===== config.mk =====
export PLATFORM = ihp-sg13g2
export DESIGN_NAME = multicycle_ctrl
export DESIGN_NICKNAME = d
export VERILOG_FILES = /design/src/rtl/multicycle_ctrl.sv
export SDC_FILE = /design/constraint.sdc
export NUM_CORES = 1
export LEC_CHECK = 0
export ABC_AREA = 1
export BUFFER_PORTS_ARGS = -buffer_cell sg13g2_buf_2
export CAP_MARGIN = 20
export CORE_AREA = 22 22 85 88
export DETAILED_ROUTE_END_ITERATION = 8
export DIE_AREA = 0 0 107 110
export PLACE_DENSITY = 0.59
export SLEW_MARGIN = 20
export SYNTH_ARGS = -nofsm -noshare
export SYNTH_HDL_FRONTEND = slang
export SYNTH_SLANG_ARGS = --single-unit

===== constraint.sdc =====
create_clock -name clk -period 1 [get_ports clk]
set_clock_uncertainty 0.05 [all_clocks]
set_input_delay 0.05 -clock clk [delete_from_list [all_inputs] [get_ports clk]]
set_output_delay 0.05 -clock clk [all_outputs]
set_load 0.05 [all_outputs]

===== src/rtl/multicycle_ctrl.sv =====
// -----------------------------------------------------------------------------
// multicycle_ctrl
//
// Multi-cycle control FSM for a RISC-V datapath. It sequences
// FETCH/DECODE/EXEC/MEM/WB, decodes the instruction register into an ALU
// operation code plus datapath steering signals, waits on a memory ready
// handshake, and uses the ALU zero flag to resolve BEQ.
//
// Configuration macro:
//   ALU_CTRL_MUL_EN  defined   : R-type f3=000/f7=0000001 decodes to MUL (0011)
//                    undefined : that encoding is illegal and traps; alu_ctrl
//                                never takes the value 0011
//
// Ports:
//   clk        in   rising-edge clock
//   reset_n    in   asynchronous active-low reset
//   ir         in   instruction register (stable from DECODE onward)
//   alu_zero   in   ALU zero flag (used for BEQ in EXEC only)
//   mem_ready  in   memory access complete this cycle (FETCH/MEM only)
//   alu_ctrl   out  ALU operation code
//   alu_src_a  out  0 = PC, 1 = rs1
//   alu_src_b  out  00 = rs2, 01 = constant 4, 10 = immediate
//   pc_src     out  0 = ALU result, 1 = ALUOut
//   pc_write, ir_write, mem_read, mem_write, reg_write, iord
//              out  datapath strobes; iord = 1 selects the ALUOut address
//   wb_sel     out  0 = ALUOut, 1 = memory data register
//   illegal    out  sticky illegal-instruction flag (held while in TRAP)
//   state      out  current FSM state, for debug
// -----------------------------------------------------------------------------
module multicycle_ctrl #(
  parameter int XLEN = 32
) (
  input  logic            clk,
  input  logic            reset_n,
  input  logic [XLEN-1:0] ir,
  input  logic            alu_zero,
  input  logic            mem_ready,
  output logic [3:0]      alu_ctrl,
  output logic            alu_src_a,
  output logic [1:0]      alu_src_b,
  output logic            pc_src,
  output logic            pc_write,
  output logic            ir_write,
  output logic            mem_read,
  output logic            mem_write,
  output logic            reg_write,
  output logic            iord,
  output logic            wb_sel,
  output logic            illegal,
  output logic [2:0]      state
);

  localparam logic [2:0] S_IDLE   = 3'd0;
  localparam logic [2:0] S_FETCH  = 3'd1;
  localparam logic [2:0] S_DECODE = 3'd2;
  localparam logic [2:0] S_EXEC   = 3'd3;
  localparam logic [2:0] S_MEM    = 3'd4;
  localparam logic [2:0] S_WB     = 3'd5;
  localparam logic [2:0] S_TRAP   = 3'd7;

  localparam logic [3:0] ALU_AND    = 4'b0000;
  localparam logic [3:0] ALU_OR     = 4'b0001;
  localparam logic [3:0] ALU_ADD    = 4'b0010;
  localparam logic [3:0] ALU_SUB    = 4'b0101;
  localparam logic [3:0] ALU_AUIPC  = 4'b0100;
  localparam logic [3:0] ALU_BRTGT  = 4'b0110;
  localparam logic [3:0] ALU_SLL    = 4'b0111;
  localparam logic [3:0] ALU_SLT    = 4'b1000;
`ifdef ALU_CTRL_MUL_EN
  localparam logic [3:0] ALU_MUL    = 4'b0011;
`endif

  localparam logic [6:0] OP_R      = 7'b0110011;
  localparam logic [6:0] OP_I      = 7'b0010011;
  localparam logic [6:0] OP_LW     = 7'b0000011;
  localparam logic [6:0] OP_SW     = 7'b0100011;
  localparam logic [6:0] OP_BEQ    = 7'b1100011;
  localparam logic [6:0] OP_AUIPC  = 7'b0010111;

  localparam logic [6:0] F7_BASE   = 7'b0000000;
  localparam logic [6:0] F7_ALT    = 7'b0100000;
`ifdef ALU_CTRL_MUL_EN
  localparam logic [6:0] F7_MULDIV = 7'b0000001;
`endif

  logic [2:0] state_q, state_d;

  logic [6:0] opcode;
  logic [2:0] f3;
  logic [6:0] f7;

  assign opcode = ir[6:0];
  assign f3     = ir[14:12];
  assign f7     = ir[31:25];

  // Register and immediate fields belong to the datapath, not to control.
  logic unused_ir;
  assign unused_ir = ^{ir[24:15], ir[11:7]};

  // ---------------------------------------------------------------------------
  // Instruction decode: class flags, legality and the EXEC-phase ALU op.
  // ---------------------------------------------------------------------------
  logic       is_r, is_i, is_lw, is_sw, is_beq, is_auipc;
  logic       op_legal;
  logic [3:0] exec_op;

  // NOTE: every signal written in an always_comb gets a default first, so no
  // path through the case statements can leave it unassigned and infer a latch.
  always_comb begin
    is_r     = 1'b0;
    is_i     = 1'b0;
    is_lw    = 1'b0;
    is_sw    = 1'b0;
    is_beq   = 1'b0;
    is_auipc = 1'b0;
    op_legal = 1'b0;
    exec_op  = ALU_ADD;

    case (opcode)
      OP_R: begin
        is_r = 1'b1;
        case (f3)
          3'b000: begin
            if (f7 == F7_BASE) begin
              op_legal = 1'b1;
              exec_op  = ALU_ADD;
            end else if (f7 == F7_ALT) begin
              op_legal = 1'b1;
              exec_op  = ALU_SUB;
            end
`ifdef ALU_CTRL_MUL_EN
            else if (f7 == F7_MULDIV) begin
              op_legal = 1'b1;
              exec_op  = ALU_MUL;
            end
`endif
          end
          3'b111: begin op_legal = (f7 == F7_BASE); exec_op = ALU_AND; end
          3'b110: begin op_legal = (f7 == F7_BASE); exec_op = ALU_OR;  end
          3'b001: begin op_legal = (f7 == F7_BASE); exec_op = ALU_SLL; end
          3'b010: begin op_legal = (f7 == F7_BASE); exec_op = ALU_SLT; end
          default: op_legal = 1'b0;
        endcase
      end
      OP_I: begin
        // f7 overlaps the immediate here, so it plays no part in the decode.
        is_i = 1'b1;
        case (f3)
          3'b000: begin op_legal = 1'b1; exec_op = ALU_ADD; end
          3'b111: begin op_legal = 1'b1; exec_op = ALU_AND; end
          3'b110: begin op_legal = 1'b1; exec_op = ALU_OR;  end
          3'b001: begin op_legal = 1'b1; exec_op = ALU_SLL; end
          3'b010: begin op_legal = 1'b1; exec_op = ALU_SLT; end
          default: op_legal = 1'b0;
        endcase
      end
      OP_LW: begin
        is_lw    = 1'b1;
        op_legal = (f3 == 3'b010);
        exec_op  = ALU_ADD;
      end
      OP_SW: begin
        is_sw    = 1'b1;
        op_legal = (f3 == 3'b010);
        exec_op  = ALU_ADD;
      end
      OP_BEQ: begin
        is_beq   = 1'b1;
        op_legal = (f3 == 3'b000);
        exec_op  = ALU_SUB;
      end
      OP_AUIPC: begin
        is_auipc = 1'b1;
        op_legal = 1'b1;
        exec_op  = ALU_AUIPC;
      end
      default: op_legal = 1'b0;
    endcase
  end

  // ---------------------------------------------------------------------------
  // Next-state and output decode. Outputs follow the registered state; the
  // only input-dependent strobes are the FETCH handshake and the BEQ PC write.
  // Because the state flop clears asynchronously, every strobe drops to 0 as
  // soon as reset_n falls.
  // ---------------------------------------------------------------------------
  always_comb begin
    state_d   = state_q;
    alu_ctrl  = ALU_AND;
    alu_src_a = 1'b0;
    alu_src_b = 2'b00;
    pc_src    = 1'b0;
    pc_write  = 1'b0;
    ir_write  = 1'b0;
    mem_read  = 1'b0;
    mem_write = 1'b0;
    reg_write = 1'b0;
    iord      = 1'b0;
    wb_sel    = 1'b0;
    illegal   = 1'b0;

    case (state_q)
      S_IDLE: state_d = S_FETCH;

      S_FETCH: begin
        mem_read  = 1'b1;
        alu_src_b = 2'b01;
        alu_ctrl  = ALU_ADD;
        ir_write  = mem_ready;
        pc_write  = mem_ready;
        if (mem_ready) state_d = S_DECODE;
      end

      S_DECODE: begin
        // PC has already advanced by 4, so this forms (PC-4)+imm in ALUOut.
        alu_src_b = 2'b10;
        alu_ctrl  = ALU_BRTGT;
        state_d   = op_legal ? S_EXEC : S_TRAP;
      end

      S_EXEC: begin
        alu_ctrl = exec_op;
        if (!op_legal) begin
          alu_ctrl = ALU_AND;
          state_d  = S_TRAP;
        end else if (is_r) begin
          alu_src_a = 1'b1;
          alu_src_b = 2'b00;
          state_d   = S_WB;
        end else if (is_i) begin
          alu_src_a = 1'b1;
          alu_src_b = 2'b10;
          state_d   = S_WB;
        end else if (is_lw || is_sw) begin
          alu_src_a = 1'b1;
          alu_src_b = 2'b10;
          state_d   = S_MEM;
        end else if (is_beq) begin
          alu_src_a = 1'b1;
          alu_src_b = 2'b00;
          pc_src    = 1'b1;
          pc_write  = alu_zero;
          state_d   = S_FETCH;
        end else if (is_auipc) begin
          alu_src_a = 1'b0;
          alu_src_b = 2'b10;
          state_d   = S_WB;
        end else begin
          state_d = S_TRAP;
        end
      end

      S_MEM: begin
        iord      = 1'b1;
        mem_read  = is_lw;
        mem_write = is_sw;
        if (mem_ready) state_d = is_lw ? S_WB : S_FETCH;
      end

      S_WB: begin
        reg_write = 1'b1;
        wb_sel    = is_lw;
        state_d   = S_FETCH;
      end

      S_TRAP: begin
        illegal = 1'b1;
        state_d = S_TRAP;
      end

      default: state_d = S_TRAP;
    endcase
  end

  // NOTE: sequential state uses non-blocking assignment so every flop samples
  // the pre-edge values, independent of block evaluation order.
  always_ff @(posedge clk or negedge reset_n) begin
    if (!reset_n) state_q <= S_IDLE;
    else          state_q <= state_d;
  end

  assign state = state_q;

endmodule


==> metrics.txt, run 1 <==
# TYPE chip_impl_metric gauge
chip_impl_metric{name="post-route-cell-area",unit="um^2"} 2000
chip_impl_metric{name="fillers",unit=""} 282
chip_impl_metric{name="clkSlewWorstSetupHoldPaths",unit="ps"} 30
chip_impl_info{name="tritoncts_clock_tree",value="done"} 1
chip_impl_metric{name="grt_antenna_before_repair",unit=""} 0
chip_impl_metric{name="ys.warnings.count",unit=""} 1
chip_impl_metric{name="via_count_of_the_first_global_routing_pass",unit=""} 863
chip_impl_info{name="clockRootBuffer",value="sg13g2_buf_2"} 1
chip_impl_metric{name="placement.setup.worst_slack",unit="ps"} -40.9
chip_impl_info{name="synth_top_area_cell",value="sg13g2_dfrbpq_1"} 1
chip_impl_metric{name="initialDrtViolationCount",unit=""} 23
chip_impl_metric{name="placement.cell_area",unit="um^2"} 1620
chip_impl_info{name="post_synth_main_area_contributors",value="sg13g2_dfrbpq_1 15%, sg13g2_nand2_1 12%, sg13g2_nor2_1 9.5%"} 1
chip_impl_metric{name="cts-root-to-sink-buffers",unit=""} 2
chip_impl_metric{name="netlist_area",unit="um^2"} 992
chip_impl_metric{name="wl",unit="mm"} 3.53
chip_impl_info{name="final_cell_mix",value="38 x sg13g2_buf_2, 34 x sg13g2_buf_1, 13 x sg13g2_nor2_2, 13 x sg13g2_inv_1, 13 x sg13g2_nand2_2"} 1
chip_impl_info{name="hold_class",value="input pin to async pin"} 1
chip_impl_info{name="critPathMostFrequentCell",value="sg13g2_nor2_2"} 1
chip_impl_metric{name="timing.final.setup_violations",unit=""} 5
chip_impl_metric{name="max-vdd-ir-drop",unit="mV"} 0.549
chip_impl_metric{name="gate_count_post_synth",unit=""} 104
chip_impl_metric{name="post-route-util",unit="%"} 49.4
chip_impl_metric{name="cts-buffers-inserted",unit=""} 3
chip_impl_info{name="outcome",value="complete, but fails checks"} 1
chip_impl_info{name="crit_family",value="simple AND/OR/NAND/NOR gates"} 1
chip_impl_metric{name="finalNonFillerCells",unit=""} 189
chip_impl_info{name="worst_setup_path_start_kind",value="flop"} 1
chip_impl_metric{name="maxSlewViolCount",unit=""} 0
chip_impl_info{name="timing_worst_setup_path_type",value="flop to output pin"} 1
chip_impl_metric{name="achievable-frequency",unit="GHz"} 0.985
chip_impl_metric{name="max_stage_delay",unit="ps"} 210
chip_impl_metric{name="flip_flop_count_of_the_largest_register_after_layout",unit=""} 3
chip_impl_metric{name="nets_in_the_synthesized_netlist",unit=""} 140
chip_impl_info{name="grt_setup_unrepaired",value="yes"} 1
chip_impl_metric{name="die_h",unit="um"} 110
chip_impl_metric{name="initial_core_util",unit="%"} 24.6
chip_impl_metric{name="drv_fanout",unit=""} 0
chip_impl_metric{name="fraction_of_final_layout_cells_sized_beyond_drive_strength_1",unit="%"} 52.4
chip_impl_metric{name="floorplan.die_area",unit="um^2"} 11800
chip_impl_metric{name="critical_path_required",unit="ps"} 900
chip_impl_metric{name="grt_start_max_net_pins",unit=""} 7
chip_impl_metric{name="final_hold_viol_count",unit=""} 0
chip_impl_metric{name="yosysSeqAreaShare",unit="%"} 14.8
chip_impl_metric{name="critPathBufInv",unit=""} 4
chip_impl_metric{name="clock_sink_count",unit=""} 3
chip_impl_metric{name="timing.max_slew.rel_slack",unit="%"} 92.5
chip_impl_metric{name="vias_per_cell",unit=""} 4.66
chip_impl_metric{name="grt_first_pass_wirelength",unit="mm"} 5.38
chip_impl_metric{name="dp_hpwl",unit="mm"} 2.87
chip_impl_metric{name="nNetsFinal",unit=""} 226
chip_impl_metric{name="syn_avg_cell_area",unit="um^2"} 9.54
chip_impl_metric{name="numPlacedInstances",unit=""} 168
chip_impl_metric{name="route.vias.total",unit=""} 880
chip_impl_metric{name="post_drt_wl_per_cell",unit="um"} 18.7
chip_impl_metric{name="port_buffers",unit=""} 39
chip_impl_metric{name="tapcell.inserted",unit=""} 0
chip_impl_metric{name="finalWorstSetupSlack",unit="ps"} -15.2
chip_impl_metric{name="clock_latency_late_sink",unit="ps"} 140
chip_impl_info{name="path_cells",value="inv_4, nor2_2, inv_2, nor2_2, buf_8, nand2_2, nor2_2, buf_8"} 1
chip_impl_metric{name="max_cap_viols",unit=""} 0
chip_impl_metric{name="last_weighted_congestion_value_of_the_routability_driven_placer",unit=""} 0.522
chip_impl_metric{name="drt-pass1-iter-count",unit=""} 4
chip_impl_metric{name="diodes",unit=""} 0
chip_impl_metric{name="synth_top_area_share",unit="%"} 14.8
chip_impl_info{name="slowest_stage_cell_crit_path",value="sg13g2_dfrbpq_2"} 1
chip_impl_metric{name="powerDensity",unit="nW/um^2"} 165
chip_impl_metric{name="drc",unit=""} 0
chip_impl_metric{name="placementRows",unit=""} 17
chip_impl_metric{name="layout-area-overhead-vs-synth",unit="%"} 101
chip_impl_metric{name="post-route-period-util",unit="%"} 102
chip_impl_info{name="mostFrequentLayoutCell",value="sg13g2_buf_2"} 1
chip_impl_metric{name="hold_buffers",unit=""} 0
chip_impl_metric{name="post_synth_num_cell_types",unit=""} 19
chip_impl_metric{name="global_route.usage.total",unit="%"} 4.23
chip_impl_metric{name="worst-path-max-fanout",unit=""} 5
chip_impl_info{name="critical_path.endpoint_type",value="output pin"} 1
chip_impl_metric{name="grt-ovfl-total",unit=""} 0
chip_impl_metric{name="io-pin-count",unit=""} 55
chip_impl_info{name="violations",value="negative setup slack"} 1
chip_impl_metric{name="postRouteAntennaNets",unit=""} 0
chip_impl_metric{name="max_slew.worst_pin.slew",unit="ps"} 187
chip_impl_metric{name="worstPathArrival",unit="ps"} 920
chip_impl_metric{name="min_period",unit="ps"} 1020
chip_impl_metric{name="leakagePower",unit="nW"} 138
chip_impl_metric{name="dieWidth",unit="um"} 107
chip_impl_metric{name="fp.coreArea",unit="um^2"} 4040
chip_impl_metric{name="flip_flop_and_latch_count_after_synthesis",unit=""} 3
chip_impl_metric{name="htree_levels",unit=""} 1
==> power breakdown <==
| group | switching [W] | internal, W | total, W |
|---|---|---|---|
| sequential | 0 | 0.000146 | 0.000146 |
| combinational | 0.0000409 | 0.0000437 | 0.0000846 |
| clock | 0.0000373 | 0.0000614 | 0.0000988 |
| total | 0.0000782 | 0.000251 | 0.000329 |
==> final cells by class <==
type                            count  area (um^2)  area share [%]
Clock buffer                        3         27.2            1.36
Clock inverter                      1         5.44           0.272
Inverter                           18          112            5.63
Timing Repair Buffer               81          838            42.0
Multi-Input combinational cell     83          862            43.1
Sequential cell                     3          152            7.63
==> through the flow <==
step	total power, W	TNS, ps	hold WS (ps)
global placement	0.000220	-74.5	186
detailed placement	0.000223	-185	189
CTS	0.000322	-172	49.1
global route	0.000350	-538	40.5
floorplan	0.000174	-1120	97.1
finish	0.000329	-42.5	47.2
==> cell usage after synthesis <==
cell type and instances:
sg13g2_and4_1 1, sg13g2_nand3_1 9, sg13g2_nand2b_1 2, sg13g2_a22oi_1 1, sg13g2_nand3b_1 2, sg13g2_inv_2 2
sg13g2_nor2b_1 3, sg13g2_o21ai_1 3, sg13g2_nand2_2 6, sg13g2_a21o_1 1, sg13g2_and2_1 1, sg13g2_nand2_1 17
sg13g2_nand4_1 1, sg13g2_dfrbpq_1 3, sg13g2_inv_1 16, sg13g2_nor2_2 8, sg13g2_nor3_1 10, sg13g2_a21oi_1 5
sg13g2_nor2_1 13
==> worst paths after layout <==
path | slack (ps) | cells after the start | end | from
max in group asynchronous | 830 | 1 | state[1] | reset_n
hold / removal | 50 | 1 | state[0] | reset_n
hold reg to reg | 380 | 2 | state[1] | state[1]
setup / recovery | -20 | 8 | alu_ctrl[3] | state[0]
min in group clk | 80 | 3 | state[1] | mem_ready
setup reg to reg | 30 | 9 | state[1] | state[0]
==> worst register-to-register path, stage by stage (launching register included) <==
cell,delay [ps]
sg13g2_dfrbpq_2,210
sg13g2_inv_4,30
sg13g2_nor2_2,70
sg13g2_buf_1,80
sg13g2_buf_2,70
sg13g2_buf_1,60
sg13g2_buf_1,70
sg13g2_buf_2,80
sg13g2_nand2_2,50
sg13g2_a22oi_1,80
==> what timing repair did <==
action | in CTS | in global routing
pin swaps | 4 | 11
setup buffers | 11 | 8
gates resized for setup | 18 | 22
endpoints found under the setup margin | 9 | 12
==> per-layer routing <==
layer	wire length (um)	global-route usage [%]	up-vias
Metal5	0	0	-
Metal4	71	0	0
Metal3	1430	5.76	10
Metal2	2020	11.8	364
Metal1	-	-	506
==> logic make-up after synthesis <==
family	after synthesis	share of synthesized area, %
AND/OR/NAND/NOR	73	65.3
buffers and inverters	18	10.2
AO/OA/AOI/OAI	10	9.69
flip-flops	3	14.8
Power figures use the tool's default switching activity.
==> run 2, diff against run 1 <==
--- a/config.mk
+++ b/config.mk
@@ -11,6 +11,7 @@
 export CORE_AREA = 22 22 85 88
 export DETAILED_ROUTE_END_ITERATION = 8
 export DIE_AREA = 0 0 107 110
+export MAX_ROUTING_LAYER = Metal4
 export PLACE_DENSITY = 0.59
 export SLEW_MARGIN = 20
 export SYNTH_ARGS = -nofsm -noshare
==> metrics.txt, run 2 (synthesis gave the netlist of run 1 again) <==
# TYPE chip_impl_metric gauge
chip_impl_metric{name="flip_flop_count_of_the_largest_register_after_layout",unit=""} 3
chip_impl_metric{name="timing.max_slew.rel_slack",unit="%"} 92.5
chip_impl_info{name="hold_class",value="input pin to async pin"} 1
chip_impl_info{name="critical_path.endpoint_type",value="output pin"} 1
chip_impl_metric{name="layout-area-overhead-vs-synth",unit="%"} 101
chip_impl_metric{name="via_count_of_the_first_global_routing_pass",unit=""} 866
chip_impl_metric{name="grt_first_pass_wirelength",unit="mm"} 5.41
chip_impl_metric{name="max-vdd-ir-drop",unit="mV"} 0.545
chip_impl_metric{name="nNetsFinal",unit=""} 226
chip_impl_metric{name="power.share.switching",unit="%"} 23.9
chip_impl_metric{name="htree_levels",unit=""} 1
chip_impl_metric{name="fraction_of_final_layout_cells_sized_beyond_drive_strength_1",unit="%"} 52.4
chip_impl_metric{name="clock_sink_count",unit=""} 3
chip_impl_metric{name="post-route-period-util",unit="%"} 102
chip_impl_metric{name="p_int",unit="W"} 0.000251
chip_impl_metric{name="initialDrtViolationCount",unit=""} 25
chip_impl_metric{name="worstPathArrival",unit="ps"} 920
chip_impl_info{name="regToRegStartpoint",value="state[0]"} 1
chip_impl_metric{name="cts-buffers-inserted",unit=""} 3
chip_impl_metric{name="fillers",unit=""} 282
chip_impl_info{name="timing_worst_setup_path_type",value="flop to output pin"} 1
chip_impl_info{name="worst_setup_path_start_kind",value="flop"} 1
chip_impl_metric{name="achievable-frequency",unit="GHz"} 0.983
chip_impl_metric{name="last_weighted_congestion_value_of_the_routability_driven_placer",unit=""} 0.647
chip_impl_metric{name="dieWidth",unit="um"} 107
chip_impl_metric{name="share_seq_of_total_power",unit="%"} 44.2
chip_impl_metric{name="multi_input_comb_area",unit="um^2"} 862
chip_impl_info{name="clockRootBuffer",value="sg13g2_buf_2"} 1
chip_impl_metric{name="post-route-util",unit="%"} 49.4
chip_impl_info{name="outcome",value="complete, but fails checks"} 1
chip_impl_info{name="grt_setup_unrepaired",value="yes"} 1
chip_impl_info{name="violations",value="negative setup slack"} 1
chip_impl_metric{name="power.combinational.fraction",unit="%"} 25.7
chip_impl_metric{name="placement.cell_area",unit="um^2"} 1620
chip_impl_info{name="worstReg2RegEnd",value="state[1]"} 1
chip_impl_metric{name="worst-path-max-fanout",unit=""} 5
chip_impl_info{name="slowest_stage_cell_crit_path",value="sg13g2_dfrbpq_2"} 1
chip_impl_metric{name="drv_fanout",unit=""} 0
chip_impl_metric{name="finalWorstSetupSlack",unit="ps"} -17.0
chip_impl_metric{name="io-pin-count",unit=""} 55
chip_impl_metric{name="hold_buffers",unit=""} 0
chip_impl_metric{name="powerDensity",unit="nW/um^2"} 165
chip_impl_metric{name="rr_worst_depth",unit=""} 9
chip_impl_metric{name="clkPwrFrac",unit="%"} 30.1
chip_impl_info{name="critPathMostFrequentCell",value="sg13g2_nor2_2"} 1
chip_impl_metric{name="floorplan.die_area",unit="um^2"} 11800
chip_impl_metric{name="timing.final.setup_violations",unit=""} 5
chip_impl_metric{name="grt_antenna_before_repair",unit=""} 0
chip_impl_metric{name="route.vias.total",unit=""} 877
chip_impl_metric{name="tapcell.inserted",unit=""} 0
chip_impl_metric{name="final_hold_viol_count",unit=""} 0
chip_impl_metric{name="netSwitchingPower",unit="W"} 0.0000787
chip_impl_metric{name="wl",unit="mm"} 3.54
chip_impl_metric{name="clock_latency_late_sink",unit="ps"} 140
chip_impl_metric{name="drc",unit=""} 0
chip_impl_metric{name="postRouteAntennaNets",unit=""} 0
chip_impl_metric{name="dp_hpwl",unit="mm"} 2.87
chip_impl_info{name="path_cells",value="inv_4, nor2_2, inv_2, nor2_2, buf_8, nand2_2, nor2_2, buf_8"} 1
chip_impl_info{name="mostFrequentLayoutCell",value="sg13g2_buf_2"} 1
chip_impl_metric{name="grt_start_max_net_pins",unit=""} 7
chip_impl_info{name="final_cell_mix",value="38 x sg13g2_buf_2, 34 x sg13g2_buf_1, 13 x sg13g2_nor2_2, 13 x sg13g2_inv_1, 13 x sg13g2_nand2_2"} 1
chip_impl_metric{name="port_buffers",unit=""} 39
chip_impl_metric{name="global_route.usage.total",unit="%"} 5.86
chip_impl_metric{name="drt-pass1-iter-count",unit=""} 4
chip_impl_metric{name="leakagePower",unit="nW"} 138
chip_impl_metric{name="placementRows",unit=""} 17
chip_impl_metric{name="hold-worst-slack",unit="ps"} 47.0
chip_impl_metric{name="post-route-cell-area",unit="um^2"} 2000
chip_impl_metric{name="post_drt_wl_per_cell",unit="um"} 18.7
chip_impl_metric{name="max_stage_delay",unit="ps"} 210
chip_impl_metric{name="cts-root-to-sink-buffers",unit=""} 2
chip_impl_metric{name="die_h",unit="um"} 110
chip_impl_metric{name="grt-ovfl-total",unit=""} 0
chip_impl_metric{name="sequential_cell_area",unit="um^2"} 152
chip_impl_metric{name="max_slew.worst_pin.slew",unit="ps"} 187
chip_impl_metric{name="critical_path_required",unit="ps"} 900
chip_impl_metric{name="fp.coreArea",unit="um^2"} 4040
chip_impl_metric{name="clkSlewWorstSetupHoldPaths",unit="ps"} 30
chip_impl_metric{name="vias_per_cell",unit=""} 4.64
chip_impl_metric{name="maxSlewViolCount",unit=""} 0
chip_impl_info{name="tritoncts_clock_tree",value="done"} 1
chip_impl_metric{name="diodes",unit=""} 0
chip_impl_metric{name="final.setup.tns",unit="ps"} -51.1
chip_impl_metric{name="setup.reg_to_reg.worst_slack",unit="ps"} 30
chip_impl_metric{name="initial_core_util",unit="%"} 24.6
chip_impl_metric{name="min_period",unit="ps"} 1020
chip_impl_metric{name="max_cap_viols",unit=""} 0
[run 2: final cells by class]
cell class | count | area share [%]
multi-input cells | 83 | 43.1
repair buffers | 81 | 42.0
flip-flops and latches | 3 | 7.63
inverters | 18 | 5.63
clock buffers | 3 | 1.36
clock inverters | 1 | 0.272
[run 2: worst max-delay path: cells and delay by family, from the launching register on]
kind | cells | cell delay, ps
flip-flops | 1 | 210
AND/OR/NAND/NOR | 4 | 300
buffers and inverters | 4 | 280
[run 2: what timing repair did]
item,4_1_cts,5_1_grt
setup buffers,11,8
hold endpoints to repair,0,0
pin swaps,4,11
resized for setup,18,22
setup endpoints to repair,9,12
[run 2: metrics by stage]
stage | worst slack (ps) | total power (W) | std cells
finish | -17.0 | 0.000330 | 189
global route | -80.9 | 0.000350 | 189
CTS | -34.3 | 0.000322 | 183
detailed placement | -40.9 | 0.000223 | 168
global placement | -21.9 | 0.000220 | 168
floorplan | -250 | 0.000174 | 104
[run 2: power groups by stage]
| stage | Clock (W) | Sequential, W | Combinational, W |
|---|---|---|---|
| detailed placement | 0 | 0.000147 | 0.0000760 |
| finish | 0.0000993 | 0.000146 | 0.0000846 |
| global placement | 0 | 0.000147 | 0.0000731 |
| floorplan | 0 | 0.000147 | 0.0000274 |
| global route | 0.000110 | 0.000146 | 0.0000941 |
| CTS | 0.0000995 | 0.000146 | 0.0000761 |
[run 2: how the worst max path moves through the flow]
stage,from,end,slack (ps),depth (start not counted)
3_5_place_dp,ir[14],alu_ctrl[2],-40,11
4_1_cts,state[0],alu_src_b[1],-30,8
6_report,state[0],alu_ctrl[3],-20,8
3_3_place_gp,ir[14],alu_ctrl[1],-20,11
2_1_floorplan,state[0],pc_write,-250,7
5_1_grt,state[0],alu_ctrl[3],-80,8
[run 2: routing by layer]
layer / global-route usage (%) / wire [um]
Metal2: 11.8 / 2010
Metal5: - / 0
Metal4: 0 / 101
Metal3: 5.76 / 1430
==> run 3, diff against run 2 <==
--- a/config.mk
+++ b/config.mk
@@ -8,9 +8,9 @@
 export ABC_AREA = 1
 export BUFFER_PORTS_ARGS = -buffer_cell sg13g2_buf_2
 export CAP_MARGIN = 20
-export CORE_AREA = 22 22 85 88
+export CORE_AREA = 20 20 83 86
 export DETAILED_ROUTE_END_ITERATION = 8
-export DIE_AREA = 0 0 107 110
+export DIE_AREA = 0 0 103 106
 export MAX_ROUTING_LAYER = Metal4
 export PLACE_DENSITY = 0.59
 export SLEW_MARGIN = 20
==> metrics.txt, run 3 (synthesis gave the netlist of run 1 again) <==
# TYPE chip_impl_metric gauge
chip_impl_info{name="outcome",value="complete, but fails checks"} 1
chip_impl_info{name="violations",value="negative setup slack"} 1
chip_impl_metric{name="clock_latency_late_sink",unit="ps"} 140
chip_impl_metric{name="critical_path_required",unit="ps"} 900
chip_impl_metric{name="placement.setup.worst_slack",unit="ps"} -35.1
chip_impl_metric{name="share_seq_of_total_power",unit="%"} 40.7
chip_impl_metric{name="metal4RoutedLength",unit="um"} 86
chip_impl_metric{name="cts-buffers-inserted",unit=""} 3
chip_impl_metric{name="diodes",unit=""} 0
chip_impl_info{name="clockRootBuffer",value="sg13g2_buf_2"} 1
chip_impl_metric{name="vias_per_cell",unit=""} 4.79
chip_impl_metric{name="worst-path-max-fanout",unit=""} 5
chip_impl_metric{name="powerDensity",unit="nW/um^2"} 169
chip_impl_metric{name="max_cap_viols",unit=""} 0
chip_impl_metric{name="route.vias.total",unit=""} 911
chip_impl_metric{name="timing.max_slew.rel_slack",unit="%"} 92.4
chip_impl_metric{name="worstPathArrival",unit="ps"} 900
chip_impl_metric{name="hold-worst-slack",unit="ps"} 43.2
chip_impl_metric{name="leakagePower",unit="nW"} 119
chip_impl_metric{name="cts-root-to-sink-buffers",unit=""} 2
chip_impl_info{name="worst_setup_path_start_kind",value="flop"} 1
chip_impl_metric{name="max_slew.worst_pin.slew",unit="ps"} 191
chip_impl_metric{name="drt-pass1-iter-count",unit=""} 4
chip_impl_metric{name="placementRows",unit=""} 16
chip_impl_metric{name="flip_flop_count_of_the_largest_register_after_layout",unit=""} 3
chip_impl_metric{name="achievable-frequency",unit="GHz"} 0.998
chip_impl_metric{name="power.share.switching",unit="%"} 23.7
chip_impl_metric{name="wl_metal2",unit="mm"} 2.13
chip_impl_metric{name="routed-wl-metal3",unit="mm"} 1.42
chip_impl_metric{name="postRouteAntennaNets",unit=""} 0
chip_impl_metric{name="maxSlewViolCount",unit=""} 0
chip_impl_info{name="slowest_stage_cell_crit_path",value="sg13g2_dfrbpq_2"} 1
chip_impl_info{name="mostFrequentLayoutCell",value="sg13g2_buf_1"} 1
chip_impl_metric{name="tapcell.inserted",unit=""} 0
chip_impl_metric{name="critPathBufInv",unit=""} 4
chip_impl_metric{name="fp.coreArea",unit="um^2"} 3770
chip_impl_info{name="grt_setup_unrepaired",value="yes"} 1
chip_impl_metric{name="floorplan.die_area",unit="um^2"} 10900
chip_impl_metric{name="post-route-period-util",unit="%"} 100
chip_impl_metric{name="initialDrtViolationCount",unit=""} 37
chip_impl_info{name="critPathMostFrequentCell",value="sg13g2_nor2_2"} 1
chip_impl_metric{name="die_h",unit="um"} 106
chip_impl_metric{name="final_hold_viol_count",unit=""} 0
chip_impl_metric{name="port_buffers",unit=""} 39
chip_impl_metric{name="fraction_of_final_layout_cells_sized_beyond_drive_strength_1",unit="%"} 50.5
chip_impl_metric{name="io-pin-count",unit=""} 55
chip_impl_metric{name="global_route.usage.total",unit="%"} 6.19
chip_impl_metric{name="placement.cell_area",unit="um^2"} 1630
chip_impl_metric{name="clkPwrFrac",unit="%"} 29.2
chip_impl_metric{name="clock_sink_count",unit=""} 3
chip_impl_metric{name="post-layout-total-power",unit="W"} 0.000358
chip_impl_metric{name="post-route-util",unit="%"} 56.2
chip_impl_info{name="hold_class",value="input pin to async pin"} 1
chip_impl_metric{name="grt-ovfl-total",unit=""} 0
chip_impl_info{name="tritoncts_clock_tree",value="done"} 1
chip_impl_metric{name="post_drt_wl_per_cell",unit="um"} 19.2
chip_impl_metric{name="initial_core_util",unit="%"} 26.3
chip_impl_info{name="path_cells",value="inv_4, nor2_2, inv_2, nor2_2, buf_8, nand2_2, nor2_2, buf_8"} 1
chip_impl_metric{name="htree_levels",unit=""} 1
chip_impl_metric{name="power.combinational.fraction",unit="%"} 30.1
chip_impl_info{name="grt.busiest_layer",value="Metal2"} 1
chip_impl_metric{name="last_weighted_congestion_value_of_the_routability_driven_placer",unit=""} 0.716
chip_impl_metric{name="wl",unit="mm"} 3.64
chip_impl_info{name="crit_family",value="buffers and inverters"} 1
chip_impl_metric{name="grt_use_metal4",unit="%"} 0
chip_impl_metric{name="grt_start_max_net_pins",unit=""} 7
chip_impl_metric{name="dp_hpwl",unit="mm"} 2.85
chip_impl_metric{name="p_int",unit="W"} 0.000273
chip_impl_info{name="timing_worst_setup_path_type",value="flop to output pin"} 1
chip_impl_metric{name="timing.final.setup_violations",unit=""} 1
chip_impl_metric{name="hold_buffers",unit=""} 0
chip_impl_metric{name="min_period",unit="ps"} 1000
chip_impl_metric{name="grt_first_pass_wirelength",unit="mm"} 5.34
chip_impl_metric{name="max_stage_delay",unit="ps"} 210
chip_impl_metric{name="layout-area-overhead-vs-synth",unit="%"} 114
chip_impl_metric{name="via_count_of_the_first_global_routing_pass",unit=""} 895
chip_impl_metric{name="use_metal3",unit="%"} 6.39
chip_impl_metric{name="finalWorstSetupSlack",unit="ps"} -1.66
chip_impl_metric{name="dieWidth",unit="um"} 103
chip_impl_info{name="final_cell_mix",value="40 x sg13g2_buf_1, 25 x sg13g2_buf_2, 16 x sg13g2_buf_8"} 1
chip_impl_metric{name="grt_antenna_before_repair",unit=""} 0
chip_impl_metric{name="drc",unit=""} 0
chip_impl_metric{name="netSwitchingPower",unit="W"} 0.0000847
chip_impl_info{name="critical_path.endpoint_type",value="output pin"} 1
chip_impl_metric{name="max-vdd-ir-drop",unit="mV"} 0.640
chip_impl_metric{name="post-route-cell-area",unit="um^2"} 2120
chip_impl_metric{name="nNetsFinal",unit=""} 227
chip_impl_metric{name="clkSlewWorstSetupHoldPaths",unit="ps"} 30
chip_impl_metric{name="drv_fanout",unit=""} 0
chip_impl_metric{name="grt.metal2_usage",unit="%"} 12.1
run 3: area by class of cell:
type | count | area (um^2)
multi-input combinational | 83 | 860
sequential | 3 | 152
inverter | 18 | 118
clock inverter | 1 | 5.44
fill | 237 | 1650
clock buffer | 3 | 27.2
timing repair buffer | 82 | 956
run 3: path summary, 6_finish.rpt:
path	from	end	slack, ps	depth (start not counted)
max	state[0]	alu_ctrl[3]	-2	8
min	reset_n	state[0]	40	1
max reg2reg	state[0]	state[1]	70	9
min reg2reg	state[1]	state[1]	360	2
max in group asynchronous	reset_n	state[1]	840	1
min in group clk	mem_ready	state[1]	60	3
run 3: what timing repair did:
item,CTS,global route
gates resized for setup,15,31
pin swaps,4,13
setup endpoints to repair,8,13
setup buffers,11,7
cloned,0,0
run 3: worst reg2reg max path, stage delays in order, from the launching register on:
cell and delay, ps:
sg13g2_dfrbpq_2 210, sg13g2_inv_4 30, sg13g2_nor2_2 60, sg13g2_buf_1 80
sg13g2_buf_1 70, sg13g2_buf_1 70, sg13g2_buf_1 60, sg13g2_buf_1 70
sg13g2_nand2_2 40, sg13g2_a22oi_1 70
run 3: power by group through the flow:
stage / Sequential, W / Clock (W) / Combinational [W]
2_1_floorplan: 0.000147 / 0 / 0.0000274
6_report: 0.000146 / 0.000105 / 0.000108
3_3_place_gp: 0.000147 / 0 / 0.0000733
5_1_grt: 0.000146 / 0.000111 / 0.000117
4_1_cts: 0.000146 / 0.000105 / 0.0000765
3_5_place_dp: 0.000147 / 0 / 0.0000763
run 3: through the flow:
step           setup TNS (ps)  std cells
2_1_floorplan           -1120        104
3_3_place_gp            -82.3        169
3_5_place_dp             -195        169
4_1_cts                 -62.4        184
5_1_grt                  -444        190
6_report                -1.66        190
run 3: per-layer routing:
layer   share of wire (%)  vias up
Metal5                  0        -
Metal4                2.4        0
Metal3                 39       12
Metal2                 59      392
Metal1                  -      507
